This design was run with a modified .lib file in place of the original IHP SG13G2 PDK's. Gate delays, capacitances and power were changed (see the excerpt below), so these are not the results of the original IHP SG13G2. The PDK's .lef, .gds and wire RC files are unchanged.

File: config.mk
export PLATFORM = ihp-sg13g2
export DESIGN_NAME = li_reg_multi
export DESIGN_NICKNAME = d
export VERILOG_FILES = /design/src/rtl/li_reg_multi.sv
export SDC_FILE = /design/constraint.sdc
export NUM_CORES = 1
export LEC_CHECK = 0
export ABC_AREA = 1
export BUFFER_PORTS_ARGS = -buffer_cell sg13g2_buf_2
export CAP_MARGIN = 20
export CORE_UTILIZATION = 40
export CTS_BUF_LIST = sg13g2_buf_8
export DETAILED_ROUTE_END_ITERATION = 7
export GPL_TIMING_DRIVEN = 0
export LIB_FILES = /design/modified/sg13g2_stdcell_typ_1p20V_25C.lib
export SETUP_SLACK_MARGIN = 0.15
export SLEW_MARGIN = 10
export SYNTH_ARGS = -nofsm -noshare
export SYNTH_HDL_FRONTEND = slang
export SYNTH_SLANG_ARGS = --single-unit
export TNS_END_PERCENT = 10
File: constraint.sdc
create_clock -name CLK -period 2.8 [get_ports CLK]
set_input_delay 0.28 -clock CLK [delete_from_list [all_inputs] [get_ports CLK]]
set_output_delay 0.28 -clock CLK [all_outputs]
set_load 0.01 [all_outputs]
File: src/rtl/li_reg_multi.sv
// Latency-insensitive register with a DEPTH-token queue fanned out to READERS consumers.
// The head token retires only once every reader has taken it; writes resolve against the last value.
module li_reg_multi #(
    parameter int                 WIDTH   = 8,
    parameter logic [WIDTH-1:0]   INIT    = {WIDTH{1'b0}},
    parameter int                 DEPTH   = 2,
    parameter int                 READERS = 2
) (
    input  logic                         CLK,
    input  logic                         RST_N,
    input  logic [WIDTH-1:0]             IN_WRITE,
    input  logic                         IN_WRITE_VALID,
    output logic                         IN_WRITE_CONSUMED,
    input  logic                         IN_EN_WRITE,
    input  logic                         IN_EN_WRITE_VALID,
    output logic                         IN_EN_WRITE_CONSUMED,
    output logic [WIDTH-1:0]             OUT_READ,
    output logic [READERS-1:0]           OUT_READ_VALID,
    input  logic [READERS-1:0]           OUT_READ_CONSUMED,
    output logic [$clog2(DEPTH+1)-1:0]   COUNT
);

    localparam int CW = $clog2(DEPTH + 1);
    localparam int PW = $clog2(DEPTH);
    localparam logic [CW-1:0] DEPTH_C  = CW'(DEPTH);
    localparam logic [CW-1:0] CNT_ONE  = CW'(1'b1);
    localparam logic [PW-1:0] PTR_ONE  = PW'(1'b1);
    localparam logic [PW-1:0] LAST_PTR = PW'(DEPTH - 1);

    logic [WIDTH-1:0]   mem_r [DEPTH];
    logic [PW-1:0]      head_r;
    logic [PW-1:0]      tail_r;
    logic [CW-1:0]      count_r;
    logic [WIDTH-1:0]   last_data_r;
    logic [READERS-1:0] done_r;

    logic               inp_valid_s;
    logic               accept_s;
    logic               enq_s;
    logic               not_empty_s;
    logic               retire_s;
    logic [WIDTH-1:0]   resolved_s;
    logic [WIDTH-1:0]   read_s;
    logic [READERS-1:0] valid_s;
    logic [READERS-1:0] fire_s;

    // Circular pointers wrap at DEPTH-1, which need not be a power of two.
    function automatic logic [PW-1:0] ptr_inc(input logic [PW-1:0] p);
        if (p == LAST_PTR) begin
            return {PW{1'b0}};
        end else begin
            return p + PW'(1'b1);
        end
    endfunction

    // Handshake, resolve and retire decisions; acceptance never looks at reader consumes.
    always_comb begin
        inp_valid_s = IN_WRITE_VALID & IN_EN_WRITE_VALID;
        not_empty_s = (count_r != {CW{1'b0}});
        if (inp_valid_s) begin
            accept_s = (count_r < DEPTH_C);
        end else begin
            accept_s = 1'b1;
        end
        enq_s = inp_valid_s & (count_r < DEPTH_C);
        if (IN_EN_WRITE) begin
            resolved_s = IN_WRITE;
        end else begin
            resolved_s = last_data_r;
        end
        if (not_empty_s) begin
            read_s = mem_r[head_r];
        end else begin
            read_s = last_data_r;
        end
        valid_s  = {READERS{not_empty_s}} & ~done_r;
        fire_s   = valid_s & OUT_READ_CONSUMED;
        retire_s = not_empty_s & (&(done_r | fire_s));
    end

    assign IN_WRITE_CONSUMED    = accept_s;
    assign IN_EN_WRITE_CONSUMED = accept_s;
    assign OUT_READ             = read_s;
    assign OUT_READ_VALID       = valid_s;
    assign COUNT                = count_r;

    // Queue storage, pointers, occupancy and per-reader consumed flags.
    always_ff @(posedge CLK) begin
        if (!RST_N) begin
            for (int i = 0; i < DEPTH; i++) begin
                mem_r[i] <= INIT;
            end
            head_r      <= {PW{1'b0}};
            tail_r      <= PTR_ONE;
            count_r     <= CNT_ONE;
            last_data_r <= INIT;
            done_r      <= {READERS{1'b0}};
        end else begin
            if (enq_s) begin
                mem_r[tail_r] <= resolved_s;
                last_data_r   <= resolved_s;
                tail_r        <= ptr_inc(tail_r);
            end else begin
                last_data_r   <= last_data_r;
                tail_r        <= tail_r;
            end
            if (retire_s) begin
                head_r <= ptr_inc(head_r);
                done_r <= {READERS{1'b0}};
            end else begin
                head_r <= head_r;
                done_r <= done_r | fire_s;
            end
            case ({enq_s, retire_s})
                2'b10:   count_r <= count_r + CNT_ONE;
                2'b01:   count_r <= count_r - CNT_ONE;
                default: count_r <= count_r;
            endcase
        end
    end

endmodule

File: ihp-sg13g2_excerpts/config.mk
# From ihp-sg13g2/config.mk (excerpt)
# A value set with ?= is a default, which the design's own settings replace.
export DONT_USE_CELLS += \
sg13g2_lgcp_1 \
sg13g2_sighold \
sg13g2_slgcp_1 \
sg13g2_dfrbp_2
export IO_PLACER_V ?= Metal2
export IO_PLACER_H ?= Metal3
export CORE_MARGIN ?= 17.5
export PLACE_DENSITY ?= 0.65
export MIN_ROUTING_LAYER    ?= Metal2
export MAX_ROUTING_LAYER    ?= Metal5
File: ihp-sg13g2_excerpts/tech.lef
# From ihp-sg13g2/lef/sg13g2_tech.lef (excerpt)
LAYER Metal2
  TYPE ROUTING ;
  DIRECTION VERTICAL ;
  PITCH 0.48 ;
  WIDTH 0.20 ;
END Metal2
LAYER Metal3
  TYPE ROUTING ;
  DIRECTION HORIZONTAL ;
  PITCH 0.42 ;
  WIDTH 0.20 ;
END Metal3
LAYER Metal4
  TYPE ROUTING ;
  DIRECTION VERTICAL ;
  PITCH 0.48 ;
  WIDTH 0.20 ;
END Metal4
LAYER Metal5
  TYPE ROUTING ;
  DIRECTION HORIZONTAL ;
  PITCH 0.42 ;
  WIDTH 0.20 ;
END Metal5
# From ihp-sg13g2/lef/sg13g2_stdcell.lef (excerpt)
SITE CoreSite
  CLASS CORE ;
  SIZE 0.48 BY 3.78 ;
END CoreSite
File: ihp-sg13g2_excerpts/setRC.tcl
# From ihp-sg13g2/setRC.tcl (excerpt)
# Resistance in kohm and capacitance in pF, per um of wire. Final timing uses extracted values instead.
set_layer_rc -layer Metal2 -resistance 2.53519E-03 -capacitance 1.69121E-04
set_layer_rc -layer Metal3 -resistance 1.54329E-03 -capacitance 1.82832E-04
set_layer_rc -layer Metal4 -resistance 6.31424E-04 -capacitance 1.66454E-04
set_layer_rc -layer Metal5 -resistance 6.84051E-04 -capacitance 8.57431E-05
set_wire_rc -signal -resistance 2.07259E-03 -capacitance 1.73072E-04
set_wire_rc -clock -resistance 2.48603E-03 -capacitance 1.44812E-04
File: ihp-sg13g2_excerpts/modified/cells.lib
/* modified .lib: these are not the original PDK's values */
/* Excerpt of the modified library that the flow read. Cells: for some kinds of gate, the type with
   the most instances after synthesis of run 1. Some cells of the worst setup path after synthesis
   of run 1 are included. Some of that path's arcs have their delay table, with only the index
   points near the path's slews and loads. Where several tables fit an arc's edges, the slowest sets
   its delay; tables that set no delay on this path are left out. Further tables are examples, with
   their first few index points only. Other cells, attributes and tables are omitted. */
/* /design/modified/sg13g2_stdcell_typ_1p20V_25C.lib (modified) */
library (sg13g2_stdcell_typ_1p20V_25C) {
  delay_model : table_lookup;
  capacitive_load_unit (1,pf);
  leakage_power_unit : "1pW";
  time_unit : "1ns";
  voltage_unit : "1V";
  nom_voltage : 1.2;
  power_lut_template (POWER_7x7ds1) {
    variable_1 : input_transition_time;
    variable_2 : total_output_net_capacitance;
  }
  lu_table_template (TIMING_DELAY_7x7ds1) {
    variable_1 : input_net_transition;
    variable_2 : total_output_net_capacitance;
  }
  power_lut_template (passive_POWER_7x1ds1) {
    variable_1 : input_transition_time;
  }
  cell (sg13g2_a21oi_1) {
    area : 9.072;
    cell_leakage_power : 82.4234;
    pin (Y) {
      direction : "output";
      function : "!((A1*A2)+B1)";
      internal_power () {
        related_pin : "B1";
        rise_power (POWER_7x7ds1) {
          index_1 ("0.0186, 0.0966, 0.174");
          index_2 ("0.001, 0.0234, 0.039");
          values ( \
            "0.00149925, 0.00179838, 0.00177079", \
            "0.00145951, 0.00163201, 0.00166412", \
            "0.00156246, 0.00158083, 0.00162061" \
          );
        }
      }
    }
    pin (A1) {
      direction : "input";
      capacitance : 0.00406879;
      rise_capacitance : 0.00403099;
      fall_capacitance : 0.00410659;
    }
    pin (A2) {
      direction : "input";
      capacitance : 0.00411681;
      rise_capacitance : 0.00417936;
      fall_capacitance : 0.00405427;
    }
    pin (B1) {
      direction : "input";
      capacitance : 0.00388569;
      rise_capacitance : 0.00398088;
      fall_capacitance : 0.00379052;
    }
  }
  cell (sg13g2_a22oi_1) {
    area : 10.8486;
    pin (Y) {
      direction : "output";
      function : "!((A1*A2)+(B1*B2))";
      timing () {
        related_pin : "A2";
        timing_sense : negative_unate;
        timing_type : combinational;
        when : "(A1 * B1)";
        cell_fall (TIMING_DELAY_7x7ds1) {
          index_1 ("0.0966, 0.174, 0.3294");
          index_2 ("0.001, 0.0234, 0.039");
          values ( \
            "0.059714, 0.13732, 0.18642", \
            "0.075323, 0.162141, 0.213038", \
            "0.0976273, 0.203189, 0.259899" \
          );
        }
      }
    }
    pin (A1) {
      direction : "input";
      capacitance : 0.00418987;
      rise_capacitance : 0.00415877;
      fall_capacitance : 0.00422098;
    }
    pin (A2) {
      direction : "input";
      capacitance : 0.00417918;
      rise_capacitance : 0.00424853;
      fall_capacitance : 0.00410985;
    }
    pin (B1) {
      direction : "input";
      capacitance : 0.00410112;
      rise_capacitance : 0.00428632;
      fall_capacitance : 0.00391595;
    }
    pin (B2) {
      direction : "input";
      capacitance : 0.00407078;
      rise_capacitance : 0.00415637;
      fall_capacitance : 0.0039852;
    }
  }
  cell (sg13g2_and2_1) {
    area : 9.072;
    cell_leakage_power : 85.3182;
    pin (X) {
      direction : "output";
      function : "(A*B)";
      timing () {
        related_pin : "A";
        timing_sense : positive_unate;
        timing_type : combinational;
        cell_rise (TIMING_DELAY_7x7ds1) {
          index_1 ("0.0186, 0.0966");
          index_2 ("0.001, 0.0234, 0.039");
          values ( \
            "0.0649715, 0.13238, 0.175209", \
            "0.0965175, 0.16488, 0.207635" \
          );
        }
      }
    }
    pin (A) {
      direction : "input";
      capacitance : 0.00363586;
      rise_capacitance : 0.00363845;
      fall_capacitance : 0.00363326;
    }
    pin (B) {
      direction : "input";
      capacitance : 0.00362665;
      rise_capacitance : 0.00370298;
      fall_capacitance : 0.00355032;
    }
  }
  cell (sg13g2_buf_2) {
    area : 9.072;
    cell_leakage_power : 119.82;
    pin (X) {
      direction : "output";
      function : "A";
      timing () {
        related_pin : "A";
        timing_sense : positive_unate;
        timing_type : combinational;
        cell_rise (TIMING_DELAY_7x7ds1) {
          index_1 ("0.0966, 0.174");
          index_2 ("0.001, 0.0468");
          values ( \
            "0.133717, 0.235554", \
            "0.168358, 0.272313" \
          );
        }
      }
    }
    pin (A) {
      direction : "input";
      capacitance : 0.00277642;
      rise_capacitance : 0.00282278;
      fall_capacitance : 0.00273005;
    }
  }
  cell (sg13g2_dfrbpq_1) {
    area : 48.9888;
    cell_leakage_power : 413.518;
    pin (Q) {
      direction : "output";
      function : "IQ";
      timing () {
        related_pin : "CLK";
        timing_sense : non_unate;
        timing_type : rising_edge;
        cell_fall (TIMING_DELAY_7x7ds1) {
          index_1 ("0.0186, 0.0966");
          index_2 ("0.0234, 0.039");
          values ( \
            "0.188206, 0.219358", \
            "0.222168, 0.253443" \
          );
        }
      }
    }
    pin (CLK) {
      direction : "input";
      capacitance : 0.00398834;
      rise_capacitance : 0.00427586;
      fall_capacitance : 0.00365289;
      internal_power () {
        rise_power (passive_POWER_7x1ds1) {
          index_1 ("0.0186, 0.0966, 0.174");
          values ( \
            "0.0086165, 0.00831519, 0.00833578" \
          );
        }
      }
    }
    pin (D) {
      direction : "input";
      capacitance : 0.00204425;
      rise_capacitance : 0.00202972;
      fall_capacitance : 0.0020588;
    }
    pin (RESET_B) {
      direction : "input";
      capacitance : 0.00732479;
      rise_capacitance : 0.00733909;
      fall_capacitance : 0.00731287;
    }
    ff (IQ,IQN) {
      clear : "RESET_B'";
      clocked_on : "CLK";
      next_state : "D";
    }
  }
  cell (sg13g2_inv_1) {
    area : 5.4432;
    cell_leakage_power : 74.9738;
    pin (Y) {
      direction : "output";
      function : "!(A)";
      timing () {
        related_pin : "A";
        timing_sense : negative_unate;
        timing_type : combinational;
        cell_rise (TIMING_DELAY_7x7ds1) {
          index_1 ("0.0186, 0.0966, 0.174");
          index_2 ("0.001, 0.0234, 0.039");
          values ( \
            "0.0230325, 0.0950845, 0.143513", \
            "0.0446134, 0.142664, 0.193023", \
            "0.0553944, 0.180354, 0.236585" \
          );
        }
      }
    }
    pin (A) {
      direction : "input";
      capacitance : 0.00326889;
      rise_capacitance : 0.00332789;
      fall_capacitance : 0.00320991;
    }
  }
  cell (sg13g2_nand2_1) {
    area : 7.2576;
    cell_leakage_power : 49.5598;
    pin (Y) {
      direction : "output";
      function : "!(A*B)";
      timing () {
        related_pin : "A";
        timing_sense : negative_unate;
        timing_type : combinational;
        cell_rise (TIMING_DELAY_7x7ds1) {
          index_1 ("0.0186, 0.0966");
          index_2 ("0.001, 0.0234, 0.039");
          values ( \
            "0.0236267, 0.0903347, 0.1353", \
            "0.0454538, 0.134694, 0.181263" \
          );
        }
      }
      internal_power () {
        related_pin : "B";
        rise_power (POWER_7x7ds1) {
          index_1 ("0.0186, 0.0966, 0.174");
          index_2 ("0.001, 0.0234, 0.039");
          values ( \
            "0.0017647, 0.00189817, 0.00187584", \
            "0.00162669, 0.00177502, 0.00177972", \
            "0.00173194, 0.00171923, 0.0017528" \
          );
        }
      }
    }
    pin (A) {
      direction : "input";
      capacitance : 0.00395372;
      rise_capacitance : 0.00401087;
      fall_capacitance : 0.00389658;
    }
    pin (B) {
      direction : "input";
      capacitance : 0.00408002;
      rise_capacitance : 0.00424156;
      fall_capacitance : 0.00391847;
    }
  }
  cell (sg13g2_nor2_1) {
    area : 7.2576;
    cell_leakage_power : 67.9973;
    pin (Y) {
      direction : "output";
      function : "!(A+B)";
      timing () {
        related_pin : "A";
        timing_sense : negative_unate;
        timing_type : combinational;
        cell_rise (TIMING_DELAY_7x7ds1) {
          index_1 ("0.0186, 0.0966");
          index_2 ("0.001, 0.0234, 0.039");
          values ( \
            "0.0369142, 0.152167, 0.231172", \
            "0.0577373, 0.179555, 0.258826" \
          );
        }
      }
    }
    pin (A) {
      direction : "input";
      capacitance : 0.00453061;
      rise_capacitance : 0.00448815;
      fall_capacitance : 0.00457308;
    }
    pin (B) {
      direction : "input";
      capacitance : 0.0043494;
      rise_capacitance : 0.00445923;
      fall_capacitance : 0.00423956;
    }
  }
  cell (sg13g2_o21ai_1) {
    area : 9.072;
    cell_leakage_power : 81.0496;
    pin (Y) {
      direction : "output";
      function : "!((A1+A2)*B1)";
      timing () {
        related_pin : "A1";
        timing_sense : negative_unate;
        timing_type : combinational;
        cell_rise (TIMING_DELAY_7x7ds1) {
          index_1 ("0.0186, 0.0966");
          index_2 ("0.001, 0.0234, 0.039");
          values ( \
            "0.0735256, 0.24599, 0.364082", \
            "0.104883, 0.281635, 0.400039" \
          );
        }
      }
    }
    pin (A1) {
      direction : "input";
      capacitance : 0.00343898;
      rise_capacitance : 0.00353346;
      fall_capacitance : 0.0033445;
    }
    pin (A2) {
      direction : "input";
      capacitance : 0.00340741;
      rise_capacitance : 0.00359809;
      fall_capacitance : 0.00321673;
    }
    pin (B1) {
      direction : "input";
      capacitance : 0.00327382;
      rise_capacitance : 0.00336561;
      fall_capacitance : 0.00318203;
    }
  }
  cell (sg13g2_tiehi) {
    area : 7.2576;
    cell_leakage_power : 53.4208;
    pin (L_HI) {
      direction : "output";
      function : "1";
    }
  }
}
(results with the modified .lib)
[The excerpt's cells in the synthesized netlist of run 1]
Instances and area
  nand2_1: count 37, area 268.5 µm²
  dfrbpq_1: count 31, area 1518.7 µm²
  a21oi_1: count 22, area 199.6 µm²
  inv_1: count 20, area 108.9 µm²
  and2_1: count 16, area 145.2 µm²
  nor2_1: count 12, area 87.1 µm²
  o21ai_1: count 10, area 90.7 µm²
  a22oi_1: count 8, area 86.8 µm²
  buf_2: count 5, area 45.4 µm²
  tiehi: count 1, area 7.3 µm²
  types not in the excerpt (10): count 33, area 390.1 µm²
  total: count 195, area 2948.1 µm²

[Worst setup path after synthesis of run 1, arc by arc]
No wires, ideal clock.
Start of the path
  path kind: register to output
  launch clock arrival: 0.0000 ns
Arcs
  dfrbpq_1: arc CLK to Q, edges rise to fall, input transition 0.0000 ns, fanout 5, load capacitance 0.0304 pF, arc delay 0.1940 ns
  nor2_1: arc A to Y, edges fall to rise, input transition 0.0895 ns, fanout 3, load capacitance 0.0113 pF, arc delay 0.1114 ns
  buf_2: arc A to X, edges rise to rise, input transition 0.1033 ns, fanout 10, load capacitance 0.0383 pF, arc delay 0.2197 ns
  buf_2: arc A to X, edges rise to rise, input transition 0.1268 ns, fanout 10, load capacitance 0.0429 pF, arc delay 0.2412 ns
  a22oi_1: arc A2 to Y, edges rise to fall, input transition 0.1397 ns, fanout 1, load capacitance 0.0100 pF, arc delay 0.1017 ns
End of the path
  data arrival time: 0.8680 ns
  required time: 2.5200 ns
  path slack: 1.6520 ns

(results with the modified .lib)
==> metrics, run 1 <==
Area growth syn-to-layout 25.5%; CTS tree built; crit-path max cell delay 0.37 ns; Most common cell on crit path buf_2; final instance area 0.00370 mm²; Post-DP Area about 0.0035 mm²; core area 0.00711 mm²; synthesized flop and latch total 31; Routed WL per cell 21.6 µm; H-tree depth 3; final hold violation count 0; maximum clock path buffer count 2; Pins Over Slew Limit 0; drt first-iter violations 46; clk_skew 0.00247 ns; Die Y between 100 and 150 µm; maxcap violations 0; Worst Path Required 2.52 ns; Clock Latency Late Sink between 0.2 and 0.3 ns; Sink Count 31; Via-to-Cell Ratio around 5.2; Slew headroom 84.6%; commonest non-fill, non-tap cells in the layout nand2_1, buf_2, dfrbpq_1, tiehi, a21oi_1; mapped cell area 0.00295 mm²; Setup Fix Bufs, Post-CTS 0; initial antenna violation count 0; Detail Placement HPWL 4490 µm; # Taps 0; Setup crit start kind register; hold_ws 0.201 ns; Total GRT Usage between 5 and 6%; I/O pin count 29; Routed Antenna Nets 0; Worst Tran Pin Value 0.385 ns; worst-path cell chain nor2_1, buf_2, buf_1, buf_2, buf_1, a22oi_1, buf_2; Static Leak 197 nW; critical path peak fanout 8; Cells after Synth between 150 and 200; placed cells 262; Final Power roughly 0.98 mW; first-pass GRT wire length 9080 µm; vias in the first global route 1,450; max-fanout violation count 0; TNS Setup 0 ns; GRT overflow 0; most common cell after layout, fill and taps aside nand2_1; Worst-path clk slew 0.04 ns; pin count of the biggest net entering global routing 9; Diodes inserted 0; clock root cell buf_8; number of hold buffers added after cts 0; Pwr per Cell Area around 270 mW/mm²; drt first pass iters 4; Hold Crit Class in2reg; Highest Clock Rate around 440 MHz; delay-heaviest family, CP buffers and inverters; nets 288; DIE AREA roughly 0.015 mm²; Placer Congestion ~0.47; critical path class reg2out; via count 1,418; Worst EP arrival around 2.0 ns; Distinct cells, synth 20; Gates resized, CTS repair 0; Peak VDD IR 0.00904 V; CP Buf/Inv Count 5; Synth Area per Inst 15.1 µm²; fraction of layout cells with a size suffix above 1 between 15 and 20%; Non-Filler Instances ~270; RSZ-0062 raised after global routing false; min Tclk post-route 2.27 ns; cts bufs inserted 9; Initial Utilization 41.5%; Routed WL 5880 µm; drc violations 0; # rows 22; Syn. warnings 1; outcome finished clean; Setup crit end kind primary output; Die Width around 120 µm; final setup vio count 0; sequential element share of the synthesized area 51.5%; # port buffers 27; period utilization 81.0%; Critical Path Slowest Stage Cell buf_1
==> cell type report <==
cell class | instances | area [µm²]
Multi-Input combinational cell | 132 | 1210
Fill cell | 445 | 3400
Inverter | 22 | 123
Buffer | 9 | 90.7
Timing Repair Buffer | 37 | 318
Clock buffer | 9 | 212
Tie cell | 31 | 225
Sequential cell | 31 | 1520
Clock inverter | 1 | 5.44
==> path summary, 6_finish.rpt <==
path,cells after the start,to,slack [ns],startpoint
hold / removal,2,COUNT[0],0.20,RST_N
hold reg to reg,1,mem_r[0][7],0.27,mem_r[0][7]
setup reg to reg,9,tail_r,0.84,COUNT[1]
setup / recovery,7,OUT_READ[1],0.53,COUNT[1]
==> power breakdown <==
part / total, mW / switching (mW) / internal [mW]
combinational: 0.155 / 0.110 / 0.0452
clock: 0.329 / 0.148 / 0.181
sequential: 0.499 / 0.0108 / 0.488
total: 0.983 / 0.268 / 0.714
==> metrics by stage <==
| stage | util, % | setup slack [ns] |
|---|---|---|
| after floorplan | - | 1.65 |
| after global placement | 48.0 | 1.30 |
| after detailed placement | 49.0 | 0.650 |
| after CTS | 52.1 | 0.495 |
| after global routing | 52.1 | 0.376 |
| final | 52.1 | 0.531 |
==> metal layers <==
metal / global-route usage, % / vias up / wire [µm]
Metal5: 0 / - / 23
Metal4: 0.294 / 5 / 108
Metal3: 8.54 / 19 / 2300
Metal2: 16.0 / 610 / 3440
Metal1: - / 784 / -
==> kinds of logic after synthesis <==
group	Yosys count	share of synthesized area [%]
AO/OA/AOI/OAI	56	19.7
buffers and inverters	31	7.26
flip-flops	31	51.5
other	1	0.246
AND/OR/NAND/NOR	76	21.3
==> synth_stat cells <==
cell type / instances / area share, %
dfrbpq_1: 31 / 52
buf_8: 1 / 0.80
a22oi_1: 8 / 2.9
o21ai_1: 10 / 3.1
nand2_1: 37 / 9.1
buf_2: 5 / 1.5
nor2b_1: 2 / 0.62
a21oi_1: 22 / 6.8
nor3_1: 3 / 0.92
nor3_2: 3 / 1.7
buf_1: 3 / 0.74
inv_1: 20 / 3.7
a21o_1: 16 / 6.9
and3_1: 1 / 0.43
inv_2: 2 / 0.49
nor2_1: 12 / 3.0
nor2_2: 1 / 0.37
nand2b_1: 1 / 0.31
and2_1: 16 / 4.9
tiehi: 1 / 0.25
==> worst reg2reg max path: cells and delay by family, from the launching register on <==
| kind | cells | stage delay (ns) |
|---|---|---|
| DFF | 1 | 0.21 |
| AOI/OAI and AO/OA | 1 | 0.11 |
| buffers and inverters | 5 | 1.13 |
| and+or+nand+nor | 3 | 0.37 |
==> registers in the layout, indices dropped and copies added, names as in the netlist, named ones only <==
signal,count
done_r,2
head_r,1
COUNT,2
last_data_r,8
mem_r,16
tail_r,1
(Power assumes the default switching activity.)
==> inputs of run 2 (changes only) <==
==> constraint.sdc (replaced) <==
create_clock -name CLK -period 2 [get_ports CLK]
set_input_delay 0.2 -clock CLK [delete_from_list [all_inputs] [get_ports CLK]]
set_output_delay 0.2 -clock CLK [all_outputs]
set_load 0.01 [all_outputs]
(results with the modified .lib)
==> run 2 against run 1 <==
Effect of this change:
- total power grew 40%
- critical endpoint unchanged
- worst setup slack lost 0.27 ns
- clock skew grew 0.00093 ns
==> metrics, run 2 (same netlist as run 1, synthesis figures left out) <==
outcome finished clean; Routed WL 5850 µm (-0.48%); critical path peak fanout 8 (unchanged); Metal3 GRT Util 8.54% (unchanged); Hold Crit Class in2reg; first-pass GRT wire length 9080 µm (unchanged); cts bufs inserted 9 (unchanged); final setup vio count 0 (unchanged); max-fanout violation count 0 (unchanged); clock root cell buf_8; # rows 22 (unchanged); Critical path origin COUNT[1]; GR Metal2 Demand/Resource 16.0% (unchanged); fraction of layout cells with a size suffix above 1 19.4% (+1.8 points); Reg with most FFs mem_r; Slew headroom 84.6% (about the same); Peak VDD IR 0.0127 V (+40%); critical path class reg2out; DIE AREA 0.0146 mm² (unchanged); grt Metal4 use 0.294% (unchanged); # port buffers 27 (unchanged); Static Leak 196 nW (-0.58%); nets 289 (+0.35%); Setup crit start kind register; Worst Tran Pin Value 0.387 ns (+0.00186 ns); Die Width 121 µm (unchanged); r2r endpoint mem_r[0][2]; hold_ws 0.122 ns (-0.0787 ns); drt first pass iters 4 (unchanged); Area growth syn-to-layout 26.6%; maxcap violations 0 (unchanged); Setup crit end kind primary output; R2R cell count 9 (unchanged); DR WL Metal3 2300 µm (unchanged); min Tclk post-route around 1.7 ns; Total GRT Usage 5.98% (unchanged); Routed WL per cell 21.4 µm (-0.84%); Final Util 52.6% (+0.46 points); Routed Antenna Nets 0 (unchanged); I/O pin count 29 (unchanged); Worst EP arrival 1.54 ns (-0.45 ns); clk_skew 0.00341 ns (+0.000934 ns); Crit path depth 7 (unchanged); grt peak-use layer Metal2; Worst-path clk slew 0.04 ns (about the same); Detail Placement HPWL 4490 µm (unchanged); wl on Metal2 3410 µm (-0.87%); via count 1,423 (+0.35%); Initial Utilization 41.5% (unchanged); worst setup margin 0.265 ns (-0.266 ns); Final Power 1.38 mW (+40%); reg-to-reg critical path startpoint COUNT[1]; number of hold buffers added after cts 0 (unchanged); drt first-iter violations 47 (+2.2%); final hold violation count 0 (unchanged); Placer Congestion 0.467 (unchanged); Setup WS pre-CTS -0.0701 ns (-0.720 ns); vias in the first global route 1,450 (unchanged); Via-to-Cell Ratio 5.21 (about the same); max reg flops 16 (unchanged); Clock Latency Late Sink 0.26 ns (about the same); GRT overflow 0 (unchanged); Worst Path Required 1.80 ns (-0.72 ns); Most common cell on crit path buf_2; commonest non-fill, non-tap cells in the layout nand2_1, buf_2, dfrbpq_1, tiehi, a21oi_1; Top Registers mem_r x16, last_data_r x8; H-tree depth 3 (unchanged); core area 0.00711 mm² (unchanged); delay-heaviest family, CP buffers and inverters; drc violations 0 (unchanged); Sink Count 31 (unchanged); CP Buf/Inv Count 5 (unchanged); RSZ-0062 raised after global routing true; Die Y 121 µm (unchanged); Setup crit end OUT_READ[1]; crit-path max cell delay 0.22 ns (-0.15 ns); Diodes inserted 0 (unchanged); Highest Clock Rate 576 MHz; Pwr per Cell Area 369 mW/mm² (+39%); Critical Path Slowest Stage Cell buf_4; most common cell after layout, fill and taps aside nand2_1; period utilization between 80 and 90%; CTS tree built; initial antenna violation count 0 (unchanged); pin count of the biggest net entering global routing 9 (unchanged); Pins Over Slew Limit 0 (unchanged); Metal4 routed WL 110 µm (+1.9%); flop2flop setup slack 0.40 ns (-0.44 ns); worst-path cell chain nor2_1, buf_2, buf_4, buf_2, buf_4, a22oi_1, buf_2; maximum clock path buffer count 2 (unchanged); # Taps 0 (unchanged)
==> run 2: cell count changes in the layout (fill, tap and decap cells not counted), sizes merged <==
cell,change
buf,+1
==> run 2: routing by layer <==
metal,vias to the layer above,share of wire [%]
Metal1,785,-
Metal5,-,0.38
Metal4,3,1.9
Metal2,615,58
Metal3,20,39
==> run 2: how the worst min path moves through the flow <==
stage,from,endpoint,slack [ns],cells past startpoint
2_1_floorplan,mem_r[0][0],mem_r[0][0],0.25,1
3_3_place_gp,mem_r[1][0],mem_r[1][0],0.26,1
3_5_place_dp,mem_r[0][2],mem_r[0][2],0.26,1
4_1_cts,RST_N,COUNT[0],0.11,2
5_1_grt,RST_N,COUNT[0],0.12,2
6_report,RST_N,COUNT[0],0.12,2
==> run 2: layout make-up <==
cell class / count / area (µm²)
multi-input combinational: 132 / 1210
fill: 442 / 3370
inverter: 22 / 123
clock buffer: 9 / 212
tie: 31 / 225
buffer: 9 / 90.7
timing repair buffer: 38 / 350
clock inverter: 1 / 5.44
sequential: 31 / 1520
==> run 2: per-stage QoR <==
stage	cell area (µm²)	setup TNS (ns)	cells
after global placement	3410	0	252
after floorplan	3170	0	225
after CTS	3710	0	272
after detailed placement	3480	-0.530	262
after global routing	3730	0	273
final	3730	0	273
==> run 2: timing repair <==
action,CTS,global route
setup endpoints to repair,16,16
setup buffers,0,1
cloned,0,0
hold endpoints to repair,0,0
resized for setup,3,5
==> run 2: report_power, final <==
part	total (mW)	switching, mW	internal [mW]
clock	0.460	0.205	0.254
sequential	0.698	0.0147	0.683
combinational	0.222	0.154	0.0679
==> inputs of run 3 (changes only) <==
==> constraint.sdc (replaced) <==
create_clock -name CLK -period 2.2 [get_ports CLK]
set_input_delay 0.22 -clock CLK [delete_from_list [all_inputs] [get_ports CLK]]
set_output_delay 0.22 -clock CLK [all_outputs]
set_load 0.01 [all_outputs]
(results with the modified .lib)
==> run 3 against run 2 <==
Effect of this change:
- clock power down 8.9%
- clock-buffer cell count stayed put
- cell count is 0.37% lower
- worst hold slack better by 0.019 ns
- total power shrank 9.3%
- register-to-register slack lost 0.04 ns
- critical path depth did not move
- sequential power fell by 9.0%
- critical endpoint unchanged
- highest routed layer unchanged
==> metrics, run 3 (same netlist as run 1, synthesis figures left out) <==
r2r endpoint mem_r[0][2]; Slew headroom 84.4% (-0.21 points); Peak VDD IR 0.0115 V (-9.2%); Worst-path clk slew 0.04 ns (about the same); Hold Crit Depth 2 (unchanged); Hold EP COUNT[0]; max reg flops 16 (unchanged); Sink Count 31 (unchanged); most common cell after layout, fill and taps aside nand2_1; Die Y 121 µm (unchanged); Diodes inserted 0 (unchanged); clock root cell buf_8; Via-to-Cell Ratio 5.20 (-0.20%); Setup WS pre-CTS 0.110 ns (+0.180 ns); flop2flop setup slack 0.36 ns (-0.04 ns); worst-path cell chain nor2_1, buf_2, buf_2, buf_2, buf_2, a22oi_1, buf_2; drc violations 0 (unchanged); DIE AREA 0.0146 mm² (unchanged); Most common cell on crit path buf_2; final hold violation count 0 (unchanged); GRT overflow 0 (unchanged); switch share 27.3% (+0.13 points); drt first-iter violations 55 (+17%); number of hold buffers added after cts 0 (unchanged); min Tclk post-route 1.93 ns; # port buffers 27 (unchanged); Top Registers mem_r x16, last_data_r x8; Worst EP arrival 1.71 ns (+0.17 ns); Die Width 121 µm (unchanged); R2R cell count 9 (unchanged); Placer Congestion 0.467 (unchanged); H-tree depth 3 (unchanged); # Taps 0 (unchanged); maxcap violations 0 (unchanged); max-fanout violation count 0 (unchanged); Pwr per Cell Area 338 mW/mm² (-8.6%); Reg with most FFs mem_r; Hold Crit Class in2reg; CTS tree built; drt first pass iters 4 (unchanged); vias in the first global route 1,450 (unchanged); I/O pin count 29 (unchanged); commonest non-fill, non-tap cells in the layout nand2_1, buf_2, dfrbpq_1, tiehi, a21oi_1; Initial Utilization 41.5% (unchanged); RSZ-0062 raised after global routing true; TNS Setup 0 ns (unchanged); Routed WL 5880 µm (+0.51%); Seq pwr share 50.7% (about the same); Worst Path Required 1.98 ns (+0.18 ns); pin count of the biggest net entering global routing 9 (unchanged); Highest Clock Rate 519 MHz; Int Pwr 0.910 mW (-9.4%); Routed Antenna Nets 0 (unchanged); fraction of layout cells with a size suffix above 1 18.8% (-0.66 points); Area growth syn-to-layout 25.7%; Routed WL per cell 21.6 µm (+0.88%); wl on Metal2 3440 µm (+0.94%); Setup crit start kind register; # rows 22 (unchanged); worst setup margin 0.274 ns (+0.00969 ns); clock share of power 33.5% (+0.2 points); core area 0.00711 mm² (unchanged); DR WL Metal3 2300 µm (unchanged); crit-path max cell delay 0.25 ns (+0.03 ns); Hold Startpoint RST_N; reg-to-reg critical path startpoint COUNT[1]; outcome finished clean; clk_skew 0.00252 ns (-0.000891 ns); first-pass GRT wire length 9080 µm (unchanged); Total GRT Usage 5.98% (unchanged); Metal4 routed WL 109 µm (-0.91%); Setup Fix Bufs, Post-CTS 0 (unchanged); cts bufs inserted 9 (unchanged); Setup crit end kind primary output; Worst Tran Pin Value 0.392 ns (+0.00535 ns); part of the power in combinational logic 15.8% (-0.3 points); Detail Placement HPWL 4490 µm (unchanged); Switch Pwr 0.341 mW (-8.8%); Static Leak 197 nW (+0.48%); final setup vio count 0 (unchanged); maximum clock path buffer count 2 (unchanged); nets 288 (-0.35%); critical path class reg2out; Clock Latency Late Sink 0.26 ns (about the same); Critical Path Slowest Stage Cell buf_2; via count 1,415 (-0.56%); initial antenna violation count 0 (unchanged); period utilization roughly 88%; Pins Over Slew Limit 0 (unchanged); critical path peak fanout 8 (unchanged)
[run 3: cell types whose count changed in the layout (fill, tap and decap cells not counted), sizes merged]
cell  change
buf       -1
[run 3: worst max-delay path, delay by kind of cell (launching register included)]
kind,cells,cell delay (ns)
AND/OR/NAND/NOR,1,0.12
buffers and inverters,5,1.01
AO/OA/AOI/OAI,1,0.10
flip-flops,1,0.21
[run 3: how the worst max path moves through the flow]
stage,cells past startpoint,from,end
final,7,COUNT[1],OUT_READ[1]
after global routing,7,COUNT[1],OUT_READ[1]
after CTS,9,COUNT[1],tail_r
after detailed placement,11,IN_WRITE_VALID,mem_r[0][1]
after global placement,8,IN_WRITE_VALID,mem_r[0][1]
after floorplan,4,COUNT[1],OUT_READ[0]
[run 3: layer usage]
layer,vias up,GRT usage (%),share of wire (%)
Metal3,19,8.54,39
Metal5,-,0,0.37
Metal4,3,0.294,1.9
Metal2,610,16.0,59
Metal1,783,-,-
[run 3: what timing repair did]
item,4_1_cts,5_1_grt
resized for setup,2,1
pin swaps,0,0
setup endpoints to repair,8,10
[run 3: per-stage QoR]
stage | power, mW | hold WS [ns] | util, % | cell area [µm²] | cells
detailed placement | 0.841 | 0.263 | 49.0 | 3480 | 262
global placement | 0.832 | 0.260 | 48.0 | 3410 | 252
global route | 1.31 | 0.138 | 52.2 | 3710 | 272
finish | 1.25 | 0.141 | 52.2 | 3710 | 272
CTS | 1.26 | 0.134 | 52.1 | 3710 | 272
floorplan | 0.763 | 0.254 | - | 3170 | 225
[run 3: final cells by class]
type	count	area, µm²
fill	445	3400
sequential	31	1520
multi-input combinational	132	1210
timing repair buffer	37	323
tie	31	225
clock buffer	9	212
inverter	22	123
buffer	9	90.7
clock inverter	1	5.44
[run 3: power by group through the flow]
stage	registers (mW)	logic [mW]	clock network [mW]
2_1_floorplan	0.640	0.122	0
3_3_place_gp	0.642	0.191	0
5_1_grt	0.636	0.223	0.448
4_1_cts	0.635	0.201	0.426
6_report	0.635	0.198	0.419
3_5_place_dp	0.642	0.199	0
